[src/rtl/dsp_pkg.sv]
// Constants shared by the DSP slice datapath stages: operand width,
// pre-adder opmode bit positions and pipeline register modes.
package dsp_pkg;

    localparam int WIDTH_B    = 18;

    localparam int PA_SUB_BIT = 1;
    localparam int PA_SEL_BIT = 0;

    localparam int REG_BYPASS = 0;
    localparam int REG_PIPE   = 1;

    // Any nonzero register parameter means a pipelined stage.
    function automatic int regMode(input int value);
        return (value != 0) ? REG_PIPE : REG_BYPASS;
    endfunction

endpackage

[src/rtl/dsp_pipe_reg.sv]
// Optional pipeline register with clock enable and async active-high reset;
// in bypass mode the output follows the input combinationally.
module dsp_pipe_reg
    import dsp_pkg::*;
#(
    parameter int WIDTH = WIDTH_B,
    parameter int REG   = REG_PIPE
) (
    input  logic             i_clk,
    input  logic             i_rst,
    input  logic             i_ce,
    input  logic [WIDTH-1:0] i_d,
    output logic [WIDTH-1:0] o_q
);

    logic [WIDTH-1:0] r_q;

    always_ff @(posedge i_clk or posedge i_rst) begin
        if (i_rst) begin
            r_q <= '0;
        end else if (i_ce) begin
            r_q <= i_d;
        end
    end

    // The register is always built; bypass mode simply leaves it unloaded
    // so synthesis trims it away.
    assign o_q = (regMode(REG) == REG_PIPE) ? r_q : i_d;

endmodule

[src/rtl/b_preadd_stage.sv]
// B-path B0/D registers, D +/- B pre-adder and B1 register feeding the
// multiplier and BCOUT. Define B_PREADD_CARRY_EN to add the PA_CARRY output.
module b_preadd_stage
    import dsp_pkg::*;
#(
    parameter int WIDTH = WIDTH_B,
    parameter int B0REG = 1,
    parameter int DREG  = 1,
    parameter int B1REG = 1
) (
    input  logic             CLK,
    input  logic             RSTB,
    input  logic             CEB,
    input  logic             CED,
    input  logic [WIDTH-1:0] B_IN,
    input  logic [WIDTH-1:0] D,
    input  logic [1:0]       OPMODE_PA,
    output logic [WIDTH-1:0] B1_OUT,
    output logic [WIDTH-1:0] BCOUT
`ifdef B_PREADD_CARRY_EN
    ,
    output logic             PA_CARRY
`endif
);

    logic [WIDTH-1:0] w_b0;
    logic [WIDTH-1:0] w_dd;
    logic [WIDTH-1:0] w_pa;
    logic [WIDTH-1:0] w_m;

    dsp_pipe_reg #(.WIDTH(WIDTH), .REG(regMode(B0REG))) u_b0_reg (
        .i_clk (CLK),
        .i_rst (RSTB),
        .i_ce  (CEB),
        .i_d   (B_IN),
        .o_q   (w_b0)
    );

    dsp_pipe_reg #(.WIDTH(WIDTH), .REG(regMode(DREG))) u_d_reg (
        .i_clk (CLK),
        .i_rst (RSTB),
        .i_ce  (CED),
        .i_d   (D),
        .o_q   (w_dd)
    );

`ifdef B_PREADD_CARRY_EN
    logic [WIDTH:0] w_pa_ext;
    logic [WIDTH:0] w_m_ext;
    logic [WIDTH:0] w_b1_ext;

    // One extra bit holds the add carry or, for subtraction, the borrow
    // (set when b0 exceeds dd).
    assign w_pa_ext = OPMODE_PA[PA_SUB_BIT] ? ({1'b0, w_dd} - {1'b0, w_b0})
                                            : ({1'b0, w_dd} + {1'b0, w_b0});
    assign w_pa     = w_pa_ext[WIDTH-1:0];
    assign w_m      = OPMODE_PA[PA_SEL_BIT] ? w_pa : w_b0;
    assign w_m_ext  = {OPMODE_PA[PA_SEL_BIT] & w_pa_ext[WIDTH], w_m};

    dsp_pipe_reg #(.WIDTH(WIDTH + 1), .REG(regMode(B1REG))) u_b1_reg (
        .i_clk (CLK),
        .i_rst (RSTB),
        .i_ce  (CEB),
        .i_d   (w_m_ext),
        .o_q   (w_b1_ext)
    );

    assign B1_OUT   = w_b1_ext[WIDTH-1:0];
    assign PA_CARRY = w_b1_ext[WIDTH];
`else
    assign w_pa = OPMODE_PA[PA_SUB_BIT] ? (w_dd - w_b0) : (w_dd + w_b0);
    assign w_m  = OPMODE_PA[PA_SEL_BIT] ? w_pa : w_b0;

    dsp_pipe_reg #(.WIDTH(WIDTH), .REG(regMode(B1REG))) u_b1_reg (
        .i_clk (CLK),
        .i_rst (RSTB),
        .i_ce  (CEB),
        .i_d   (w_m),
        .o_q   (B1_OUT)
    );
`endif

    assign BCOUT = B1_OUT;

endmodule

[config.mk]
export PLATFORM = asap7
export DESIGN_NAME = b_preadd_stage
export DESIGN_NICKNAME = d
export VERILOG_FILES = /design/src/rtl/dsp_pkg.sv /design/src/rtl/dsp_pipe_reg.sv /design/src/rtl/b_preadd_stage.sv
export SDC_FILE = /design/constraint.sdc
export NUM_CORES = 1
export LEC_CHECK = 0
export BUFFER_PORTS_ARGS = -buffer_cell BUFx2_ASAP7_75t_R
export CORE_MARGIN = 0.5
export CORE_UTILIZATION = 25
export CORNER = WC
export CTS_BUF_LIST = BUFx4_ASAP7_75t_R BUFx8_ASAP7_75t_R
export DETAILED_ROUTE_END_ITERATION = 12
export GPL_ROUTABILITY_DRIVEN = 0
export PLACE_DENSITY = 0.56
export SYNTH_ARGS = -nofsm -noshare
export SYNTH_HDL_FRONTEND = slang
export SYNTH_SLANG_ARGS = --single-unit
[constraint.sdc]
# times in ps, capacitances in fF
create_clock -name CLK -period 760 [get_ports CLK]
set_input_delay 114 -clock CLK [delete_from_list [all_inputs] [get_ports CLK]]
set_output_delay 114 -clock CLK [all_outputs]
set_load 2 [all_outputs]
Word level (Yosys, flattened, before mapping)

Cells that the tools add are included.

Add/subtract/negate cells: 2
Muxes and demuxes: 2

Operators by type and width:

| cell              | count |
|---|---|
| 18-bit 2-to-1 mux | 2 |
| 18-bit adder      | 1 |
| 18-bit subtractor | 1 |

Flip-flop bits (word level): 54
Output and inout port bits: 36
Word-level logic and storage cells: 7

Longest topological paths before layout

Gate-level depths: netlist (run 1).

Depth in word-level cells: 3
Depth in mapped cells: 14
Depth with buffers taken out: 11

By module

From an unflattened synthesis (run 1), not the netlist that was laid out.

Cell total of the unflattened synthesis: 654
Area, all modules: 76.705 um^2

By module, submodules not included:

| module         | times used | cells an instance | area each (um^2) |
|---|---|---|---|
| dsp_pipe_reg   | 3          | 96                | 12.801 |
| b_preadd_stage | 1          | 366               | 38.302 |

Least setup slack after synthesis (run 1)

No wires, ideal clock.

Path type: input -> register
From: input port OPMODE_PA[1]
To: register u_b1_reg.r_q[16], in the netlist u_b1_reg.o_q[16]
Library setup time: 37.5 ps
Arrival: 730.7 ps
Data required time: 722.5 ps
Path slack: -8.2 ps
Stages: 14
Path through: BUFx2 BUFx2 BUFx2 OR2x2 XNOR2x2 FAx1 MAJx2 MAJx2 MAJx2 OA31x2 OA211x2 XNOR2x1 OA211x2 AOI21x1

Word-level cells in the longest chain between the ends: 2

Ends and longest elaborated chain:

| element                | RTL line             | RTL |
|---|---|---|
| start: declaration     | b_preadd_stage.sv:17 | `input logic [1:0] OPMODE_PA,` |
| 18-bit 2-to-1 mux      | b_preadd_stage.sv:71 | `assign w_pa = OPMODE_PA[PA_SUB_BIT] ? (w_dd - w_b0) : (w_dd + w_b0);` |
| 18-bit 2-to-1 mux      | b_preadd_stage.sv:72 | `assign w_m = OPMODE_PA[PA_SEL_BIT] ? w_pa : w_b0;` |
| end signal: assignment | dsp_pipe_reg.sv:22   | `r_q <= i_d;` |
| end: declaration       | dsp_pipe_reg.sv:16   | `logic [WIDTH-1:0] r_q;` |

No other way between the ends.
A chain may end at the register's enable or synchronous reset.

Worst setup path after layout (run 1)

From: register u_b0_reg.r_q[4], in the netlist u_b0_reg.o_q[4]
To: register u_b1_reg.r_q[16], in the netlist u_b1_reg.o_q[16]

Word-level cells in the longest chain between the ends: 3
Elaborated cells on any way between the ends: 4
Those cells by class: 2 x add/sub; 2 x mux

Ends and longest elaborated chain:

| element                                                  | RTL line |
|---|---|
| start: declaration                                       | dsp_pipe_reg.sv:16 |
| start signal: assignment                                 | dsp_pipe_reg.sv:22 |
| 18-bit adder / 18-bit subtractor (equally long branches) | b_preadd_stage.sv:71 |
| 18-bit 2-to-1 mux (*)                                    | b_preadd_stage.sv:71 |
| 18-bit 2-to-1 mux (*)                                    | b_preadd_stage.sv:72 |

Mark *: on every way between the ends. The rest lies on a longest branch, timed or not.

==> results.cfg, run 1 <==
[clock_network]
clock_path_buffers = 2
clkLatencyLatePin_ps = 92
clkTransAtPathRegs_ps = 53
clock-root-buffer = BUFx4
clkSinkCount = 54
cts_setup_buffers = 0
postCtsHoldBufs = 0
post_cts_resized = 0
cts_tree = done
htreeDepth = 2
cts_buffers = 5

[drt]
finalWirelength_um = 1260
drt-wirelength-per-cell_um = 1.79
vias = 4458
drtAntennaViolNets = 0
drt_iter0_drc = 65
drc = 0
drtPass1Iterations = 4
routed_via_density = 6.32

[grt]
grt_max_degree = 47
first_global_vias = 3898
grt_pass1_wl_um = 1980
grt_usage_pct = 5.41
grt_overflow_total = 0

[sta]
slew_headroom_pct = 27.4
finalSetupViolCount = 0
fmax_mhz = 1450
period_share_pct = 90.8
drv_slew = 0
fin_worst_skew_ps = 8.36
tightest_slew_ps = 232
worst_slack_ps = 69.9
finalHoldViolations = 0
min_period_ps = 690
setup_tns_ps = 0
whs_ps = 45.1
rsz0062_at_grt = no

[die]
ios = 78
initial_utilization_pct = 25.3
die_w_um = 17.0
core_area_um2 = 255
std_cell_rows = 59
dieArea_um2 = 290
chipHeight_um = 17.0

[cells_and_area]
final_nets = 629
layout-drive-gt1-share_pct = 46.2
fin_util_pct = 29.1
final_cells = 705
syn2layout_area_growth_pct = 15.3
final_cell_mix = BUFx2, NAND2x1, DFFASRHQNx1, TIEHIx1, OA21x2
n_antenna_cell = 0
final_common_cell = BUFx2

[logic_synthesis]
syn_inst = 484
syn-cell-area_um2 = 64.4
ys_seq_area_share_pct = 31.8
async_flop_share_pct = 100
netlist-cell-type-count = 38
ys.flop_type = DFFASRHQNx1
ys_warn_count = 1
avgSynthCellArea_um2 = 0.133
ys_ff_latch = 54

[placement]
hpwl_um = 1020
dp_slack_ps = 65.5
placed_cells = 697
portBuffers = 77

[worst_hold_path]
hold_depth = 2
min_path_type = input port to flop

[power_and_ir_drop]
cellPowerDensity_mw_per_mm2 = 3040
p_leak_nw = 634
ir_drop_v = 0.000883

[worst_setup_path]
path_class = flop to flop
path_max_fanout = 9
ff2ff_path_depth = 10
arrival_ps = 751
crit_required_ps = 821
cp-start-kind = flop
end_kind = flop

[run_status]
outcome = finished, final reports clean

[job]
drv_cap = 0
stage by stage:
step	area, um2	power, mW
3_5_place_dp	73.1	0.192
3_3_place_gp	73.1	0.192
2_1_floorplan	66.7	0.175
6_report	74.2	0.225
4_1_cts	74.2	0.228
5_1_grt	74.2	0.236
metal layers:
layer | vias to the layer above | routed length, um | global-route usage, %
M7 | - | 0 | 0
M6 | 0 | 0 | 0
M5 | 0 | 27 | 1.20
M4 | 33 | 84 | 1.49
M3 | 188 | 535 | 9.17
M2 | 2462 | 612 | 14.9
M1 | 1775 | - | -
Yosys cell counts, types with 2 or more instances:
cell / instances / share of area (%)
AND2x2: 11 / 1.5
AND3x1: 10 / 1.4
AND4x1: 9 / 1.4
AO211x2: 2 / 0.72
AO21x1: 25 / 3.4
AO221x1: 2 / 0.45
AO22x1: 2 / 0.41
AO31x2: 4 / 1.4
AO32x1: 2 / 0.36
AOI211x1: 4 / 1.1
AOI21x1: 5 / 0.91
BUFx2: 45 / 5.1
BUFx3: 3 / 0.41
DFFASRHQNx1: 54 / 32
INVx1: 41 / 2.8
MAJx2: 13 / 2.7
NAND2x1: 60 / 8.2
NOR2x1: 6 / 0.82
OA211x2: 19 / 3.4
OA21x2: 50 / 7.9
OA31x2: 5 / 1.7
OAI21x1: 9 / 1.6
OR2x2: 19 / 2.6
OR3x1: 17 / 2.3
OR4x1: 12 / 1.9
OR5x1: 2 / 0.36
XNOR2x1: 2 / 0.54
XNOR2x2: 28 / 7.0
XOR2x2: 14 / 3.5
kinds of logic (layout without fill, tap and decap cells):
group / Yosys count / after routing / synth area share [%]
and+or+nand+nor: 149 / 149 / 21.4
AOI/OAI and AO/OA: 131 / 131 / 24.1
buffers and inverters: 91 / 141 / 8.70
DFF: 54 / 54 / 31.8
xor gates and xnor gates: 44 / 44 / 11.0
adders and majority gates: 14 / 14 / 2.97
other: 1 / 54 / 0.0680
power breakdown:
part           internal, mW  switching [mW]  leakage, nW  total, mW
Sequential           0.0674         0.00844          141     0.0760
Combinational        0.0607          0.0516          479      0.113
Clock                0.0119          0.0245         14.4     0.0364
worst paths after layout:
path                                     to            start  slack [ps]
max                        u_b1_reg.o_q[16]  u_b0_reg.o_q[4]          70
min                          u_d_reg.o_q[8]             D[8]          45
min reg2reg                 u_b1_reg.o_q[3]  u_b1_reg.o_q[3]          81
max reg2reg                u_b1_reg.o_q[16]  u_b0_reg.o_q[4]          70
max in group asynchronous    u_d_reg.o_q[6]             RSTB         509
min in group asynchronous   u_b1_reg.o_q[2]             RSTB          70
critical path, stage by stage, from the launching register on:
cell	delay (ps)
DFFASRHQNx1	99
AND5x2	93
AO31x2	66
XNOR2x2	68
XNOR2x2	54
OR4x1	61
OR4x1	60
OA211x2	53
XNOR2x1	31
OA211x2	50
AOI21x1	20
final cells by class:
| type | instances | area (um2) |
|---|---|---|
| clock buffer | 5 | 0.510 |
| multi-input combinational | 338 | 38.2 |
| fill | 1234 | 180 |
| inverter | 41 | 1.85 |
| sequential | 54 | 20.5 |
| clock inverter | 3 | 0.554 |
| tap | 118 | 3.44 |
| tie | 54 | 2.36 |
| timing repair buffer | 92 | 6.78 |
flip-flops by register name, summed over array words and instances, names as in the netlist:
signal and count:
u_d_reg.o_q 18, u_b1_reg.o_q 18, u_b0_reg.o_q 18
No activity file was read; power rests on OpenSTA's default activity.
==> run 2, diff against run 1 <==
--- a/config.mk
+++ b/config.mk
@@ -6,13 +6,16 @@
 export NUM_CORES = 1
 export LEC_CHECK = 0
 export BUFFER_PORTS_ARGS = -buffer_cell BUFx2_ASAP7_75t_R
+export CELL_PAD_IN_SITES_DETAIL_PLACEMENT = 1
+export CELL_PAD_IN_SITES_GLOBAL_PLACEMENT = 1
 export CORE_MARGIN = 0.5
 export CORE_UTILIZATION = 25
 export CORNER = WC
 export CTS_BUF_LIST = BUFx4_ASAP7_75t_R BUFx8_ASAP7_75t_R
+export CTS_CLUSTER_DIAMETER = 15
 export DETAILED_ROUTE_END_ITERATION = 12
 export GPL_ROUTABILITY_DRIVEN = 0
-export PLACE_DENSITY = 0.56
+export PLACE_DENSITY = 0.64
 export SYNTH_ARGS = -nofsm -noshare
 export SYNTH_HDL_FRONTEND = slang
 export SYNTH_SLANG_ARGS = --single-unit
==> run 2 against run 1 <==
Compared with the run above: first-iteration DRC count up 45%; setup slack worse by 21 ps; non-clock buffer count unchanged; wire length up 8.8%; global-route usage up 0.54 points; critical path depth unchanged; combinational power about the same; critical path type unchanged; largest cell class unchanged; highest routed layer unchanged.
==> results.cfg, run 2 (same netlist as run 1, synthesis figures left out) <==
[die]
ios = 78
dieArea_um2 = 290
chipHeight_um = 17.0
core_area_um2 = 255
initial_utilization_pct = 25.3
die_w_um = 17.0
std_cell_rows = 59

[power_and_ir_drop]
cellPowerDensity_mw_per_mm2 = 3050
p_leak_nw = 632
ir_drop_v = 0.000762
power_mw = 0.225

[drt]
wl_m3_um = 664
routed_via_density = 6.31
drc = 0
vias = 4452
drt-wirelength-per-cell_um = 1.94
drt_iter0_drc = 94
finalWirelength_um = 1370
drtAntennaViolNets = 0
wl_m4_um = 65
drtPass1Iterations = 2
wl_m2_um = 607

[clock_network]
clkSinkCount = 54
post_cts_resized = 0
cts_buffers = 5
clkLatencyLatePin_ps = 88
clock-root-buffer = BUFx4
postCtsHoldBufs = 0
clkTransAtPathRegs_ps = 45
clock_path_buffers = 2
htreeDepth = 2
cts_setup_buffers = 0
cts_tree = done

[placement]
placed_cell_area_um2 = 73.1
portBuffers = 77
dp_slack_ps = 51.8
placed_cells = 697
hpwl_um = 1110

[worst_setup_path]
crit_path_start = u_b0_reg.o_q[4]
critPathSlowestCell = AND5x2
path_delay_family = simple AND/OR/NAND/NOR gates
end_kind = flop
cpPeakStageDelay_ps = 102
path_cells = AND5x2 > AO31x2 > AOI211x1 > OR4x1 > OR2x2 > OR4x1 > OA211x2 > XNOR2x1 > OA211x2 > AOI21x1
r2r_start = u_b0_reg.o_q[4]
critPathBufInv = 0
rrSetupSlack_ps = 49
crit_required_ps = 818
arrival_ps = 769
path_class = flop to flop
reg2reg_to = u_b1_reg.o_q[16]
ff2ff_path_depth = 10
path_max_fanout = 12
cp-start-kind = flop

[cells_and_area]
n_antenna_cell = 0
seq_area_um2 = 20.5
final_cell_mix = BUFx2, NAND2x1, DFFASRHQNx1, TIEHIx1, OA21x2
nFillCells = 1419
layout-drive-gt1-share_pct = 46.2
fin_area_um2 = 73.9
multi_input_area_um2 = 38.2
final_nets = 629
syn2layout_area_growth_pct = 14.9
final_cells = 705
final_common_cell = BUFx2
fin_util_pct = 29.0

[sta]
fin_worst_skew_ps = 5.02
tightest_slew_ps = 253
rsz0062_at_grt = no
drv_slew = 0
fmax_mhz = 1410
worst_slack_ps = 48.8
setup_tns_ps = 0
period_share_pct = 93.6
finalSetupViolCount = 0
slew_headroom_pct = 21.1
whs_ps = 51.1
min_period_ps = 711
finalHoldViolations = 0

[grt]
first_global_vias = 4405
grt_max_degree = 55
grt_overflow_total = 0
grt_usage_pct = 5.95
grt_pass1_wl_um = 2210

[worst_hold_path]
min_to = u_d_reg.o_q[10]
min_path_type = input port to flop
hold_depth = 2
worstHoldStart = D[10]

[job]
drv_cap = 0

[run_status]
outcome = finished, final reports clean
## run 2: changes by cell type in the layout (fill, tap and decap cells not counted), sizes merged
cell,before,now
CKINVDC,1,0
BUF,97,98
## run 2: routing by layer
metal  GRT usage [%]  share of wire, %  vias to the layer above
M1                 -                 -                     1775
M2              14.2                44                     2500
M3              12.1                48                      137
M4              1.37               4.7                       40
M5              1.39               2.3                        0
M6                 0                 0                        0
M7                 0                 0                        -
## run 2: final cells by class
type	count	share of cell area, %
clock buffer	6	0.927
inverter	41	2.52
multi-input combinational	338	51.7
tap	118	4.65
timing repair buffer	92	9.09
sequential	54	27.7
clock inverter	2	0.197
tie	54	3.19
## run 2: worst max-delay path by stage
stage,endpoint,slack [ps],depth (start not counted)
floorplan,u_b1_reg.o_q[16],2,14
CTS,u_b1_reg.o_q[16],49,10
finish,u_b1_reg.o_q[16],49,10
global placement,u_b1_reg.o_q[16],58,12
global route,u_b1_reg.o_q[16],28,10
detailed placement,u_b1_reg.o_q[16],52,12
## run 2: where the power goes
group / switching (mW) / internal (mW) / total (mW)
Clock: 0.0216 / 0.0137 / 0.0353
Combinational: 0.0525 / 0.0607 / 0.114
Sequential: 0.00861 / 0.0675 / 0.0762
## run 2: worst reg2reg max path: stages (launching register included)
cell and delay (ps):
DFFASRHQNx1 99, AND5x2 103, AO31x2 75, AOI211x1 42, OR4x1 86, OR2x2 56, OR4x1 58, OA211x2 60
XNOR2x1 32, OA211x2 50, AOI21x1 20
==> run 3, diff against run 2 <==
--- a/config.mk
+++ b/config.mk
@@ -5,6 +5,8 @@
 export SDC_FILE = /design/constraint.sdc
 export NUM_CORES = 1
 export LEC_CHECK = 0
+export ABC_AREA = 1
+export ABC_CLOCK_PERIOD_IN_PS = 760
 export BUFFER_PORTS_ARGS = -buffer_cell BUFx2_ASAP7_75t_R
 export CELL_PAD_IN_SITES_DETAIL_PLACEMENT = 1
 export CELL_PAD_IN_SITES_GLOBAL_PLACEMENT = 1
==> run 3 against run 2 <==
Compared with the run above: hold slack worse by 11 ps; wire length is 17% higher; final cell count rose by 22%; clock power grew 2%; critical path depth rose by 5; sequential cell count is the same; fmax is 3.3% higher; clock skew is 1.5 ps higher; utilization down 0.19 points; synthesized cell count rose by 30%; die area is 15% higher; critical path type unchanged; largest power group unchanged.
==> results.cfg, run 3 <==
[drt]
drc = 0
drt_iter0_drc = 77
routed_via_density = 5.97
drtAntennaViolNets = 0
finalWirelength_um = 1600
vias = 5156
drt-wirelength-per-cell_um = 1.85
drtPass1Iterations = 2

[worst_setup_path]
arrival_ps = 756
cpPeakStageDelay_ps = 136
cp-start-kind = flop
path_class = flop to flop
critPathBufInv = 2
path_cells = INVx1 > NOR2x1 > NAND2x1 > OAI21x1 > INVx1 > OAI21x1 > AOI21x1 > NOR2x1 > NAND2x1 > NOR2x2 > NAND2x1 > NOR2x1 > OAI21x1 > AOI21x1 > OAI21x1
path_delay_family = simple AND/OR/NAND/NOR gates
path_max_fanout = 5
crit_required_ps = 828
path_common_cell = OAI21x1
end_kind = flop
critPathSlowestCell = DFFASRHQNx1

[clock_network]
clock-root-buffer = BUFx4
htreeDepth = 2
cts_tree = done
clkSinkCount = 54
postCtsHoldBufs = 0
clkTransAtPathRegs_ps = 55
cts_buffers = 5
post_cts_resized = 0
cts_setup_buffers = 0
clock_path_buffers = 2
clkLatencyLatePin_ps = 90

[sta]
slew_headroom_pct = 36.3
min_period_ps = 688
finalHoldViolations = 0
setup_tns_ps = 0
period_share_pct = 90.6
finalSetupViolCount = 0
tightest_slew_ps = 204
fmax_mhz = 1450
drv_slew = 0
rsz0062_at_grt = no
fin_worst_skew_ps = 6.50

[die]
die_w_um = 18.3
core_area_um2 = 293
ios = 78
dieArea_um2 = 334
chipHeight_um = 18.3
initial_utilization_pct = 25.5
std_cell_rows = 63

[logic_synthesis]
ys_seq_area_share_pct = 27.4
syn-cell-area_um2 = 74.6
syn_inst = 630
ys.flop_type = DFFASRHQNx1
async_flop_share_pct = 100
synth_top_cells_by_count = INVx1, NOR2x1, NAND2x1, OAI21x1
ys_top_cells_by_area = DFFASRHQNx1, OAI21x1, NOR2x1
ys_ff_latch = 54
avgSynthCellArea_um2 = 0.118
yosysTopAreaCell = DFFASRHQNx1
yosysMostFrequentCell = INVx1
netlist-cell-type-count = 26
ys_warn_count = 1
synth_top_area_share_pct = 27.4

[grt]
first_global_vias = 5061
grt_overflow_total = 0
grt_max_degree = 29
grt_pass1_wl_um = 2580
grt_usage_pct = 6.03

[cells_and_area]
syn2layout_area_growth_pct = 13.3
n_antenna_cell = 0
layout-drive-gt1-share_pct = 21.2
final_nets = 779
nFillCells = 1672
fin_util_pct = 28.8
final_common_cell = BUFx2
final_cell_mix = BUFx2, INVx1, NOR2x1

[power_and_ir_drop]
seq_power_share_pct = 30.5
clkPwrFrac_pct = 15.5
cellPowerDensity_mw_per_mm2 = 2750
p_switching_mw = 0.109
swShare_pct = 47.0
ir_drop_v = 0.000757
p_leak_nw = 704
internal_power_mw = 0.122
combinationalPowerShare_pct = 53.9

[worst_hold_path]
min_path_type = input port to flop

[run_status]
outcome = finished, final reports clean

[placement]
portBuffers = 77
hpwl_um = 1380

[job]
drv_cap = 0
==> run 3: cell types whose count changed after synthesis, moves of 34 or more <==
cell | previous run | this run
AO21x1 | 25 | 59
AOI21x1 | 5 | 59
INVx1 | 41 | 93
NOR2x1 | 6 | 84
OA21x2 | 50 | 10
OAI21x1 | 9 | 70
==> run 3: area by class of cell <==
class	count	area, um2	area share, %
multi-input combinational	430	46.0	54.5
sequential	54	20.5	24.2
timing repair buffer	94	6.85	8.11
inverter	97	4.32	5.11
tap	126	3.67	4.35
tie	54	2.36	2.79
clock buffer	5	0.510	0.604
clock inverter	3	0.306	0.362
==> run 3: final timing paths <==
| check | start | endpoint | slack, ps | cells past startpoint |
|---|---|---|---|---|
| hold / removal | B_IN[17] | u_b0_reg.o_q[17] | 40 | 2 |
| max in group asynchronous | RSTB | u_d_reg.o_q[3] | 510 | 3 |
| min in group asynchronous | RSTB | u_d_reg.o_q[0] | 60 | 2 |
| setup reg to reg | u_b0_reg.o_q[6] | u_b1_reg.o_q[16] | 72 | 15 |
| hold reg to reg | u_b1_reg.o_q[4] | u_b1_reg.o_q[4] | 83 | 1 |
| setup / recovery | u_b0_reg.o_q[6] | u_b1_reg.o_q[16] | 72 | 15 |
==> run 3: worst register-to-register path: cells and delay by family (launching register included) <==
family,cells,stage delay [ps]
compound gates,6,172
buf+inv,2,101
flops,1,136
simple gates,7,257
==> run 3: logic make-up after synthesis <==
family	synth area share (%)
xor+xnor	3.87
fa+ha+maj	0.450
compound gates	29.9
other cells	0.0586
simple gates	27.5
buf+inv	10.8
flops	27.4
==> run 3: power groups by stage <==
stage | sequential (mW) | clock, mW | combinational (mW)
detailed placement | 0.0727 | 0 | 0.127
finish | 0.0709 | 0.0361 | 0.125
floorplan | 0.0699 | 0 | 0.110
global route | 0.0718 | 0.0392 | 0.134
global placement | 0.0727 | 0 | 0.126
CTS | 0.0711 | 0.0374 | 0.127
==> run 3: through the flow <==
step           std cells  cell area [um2]  total power, mW  worst slack (ps)  hold WS [ps]
2_1_floorplan        683             76.9            0.180               120          78.1
3_3_place_gp         855             83.7            0.198              71.7          85.2
3_5_place_dp         855             83.7            0.200              66.3          85.4
4_1_cts              863             84.5            0.235              65.2          38.1
5_1_grt              863             84.5            0.245              24.5          34.1
6_report             863             84.5            0.232              71.6          40.3
==> run 3: metal layers <==
metal / wire length, um / track usage [%]
M3: 696 / 10.5
M7: 0 / 0
M2: 795 / 16.3
M4: 75 / 1.46
M6: 0 / 0
M5: 31 / 1.28
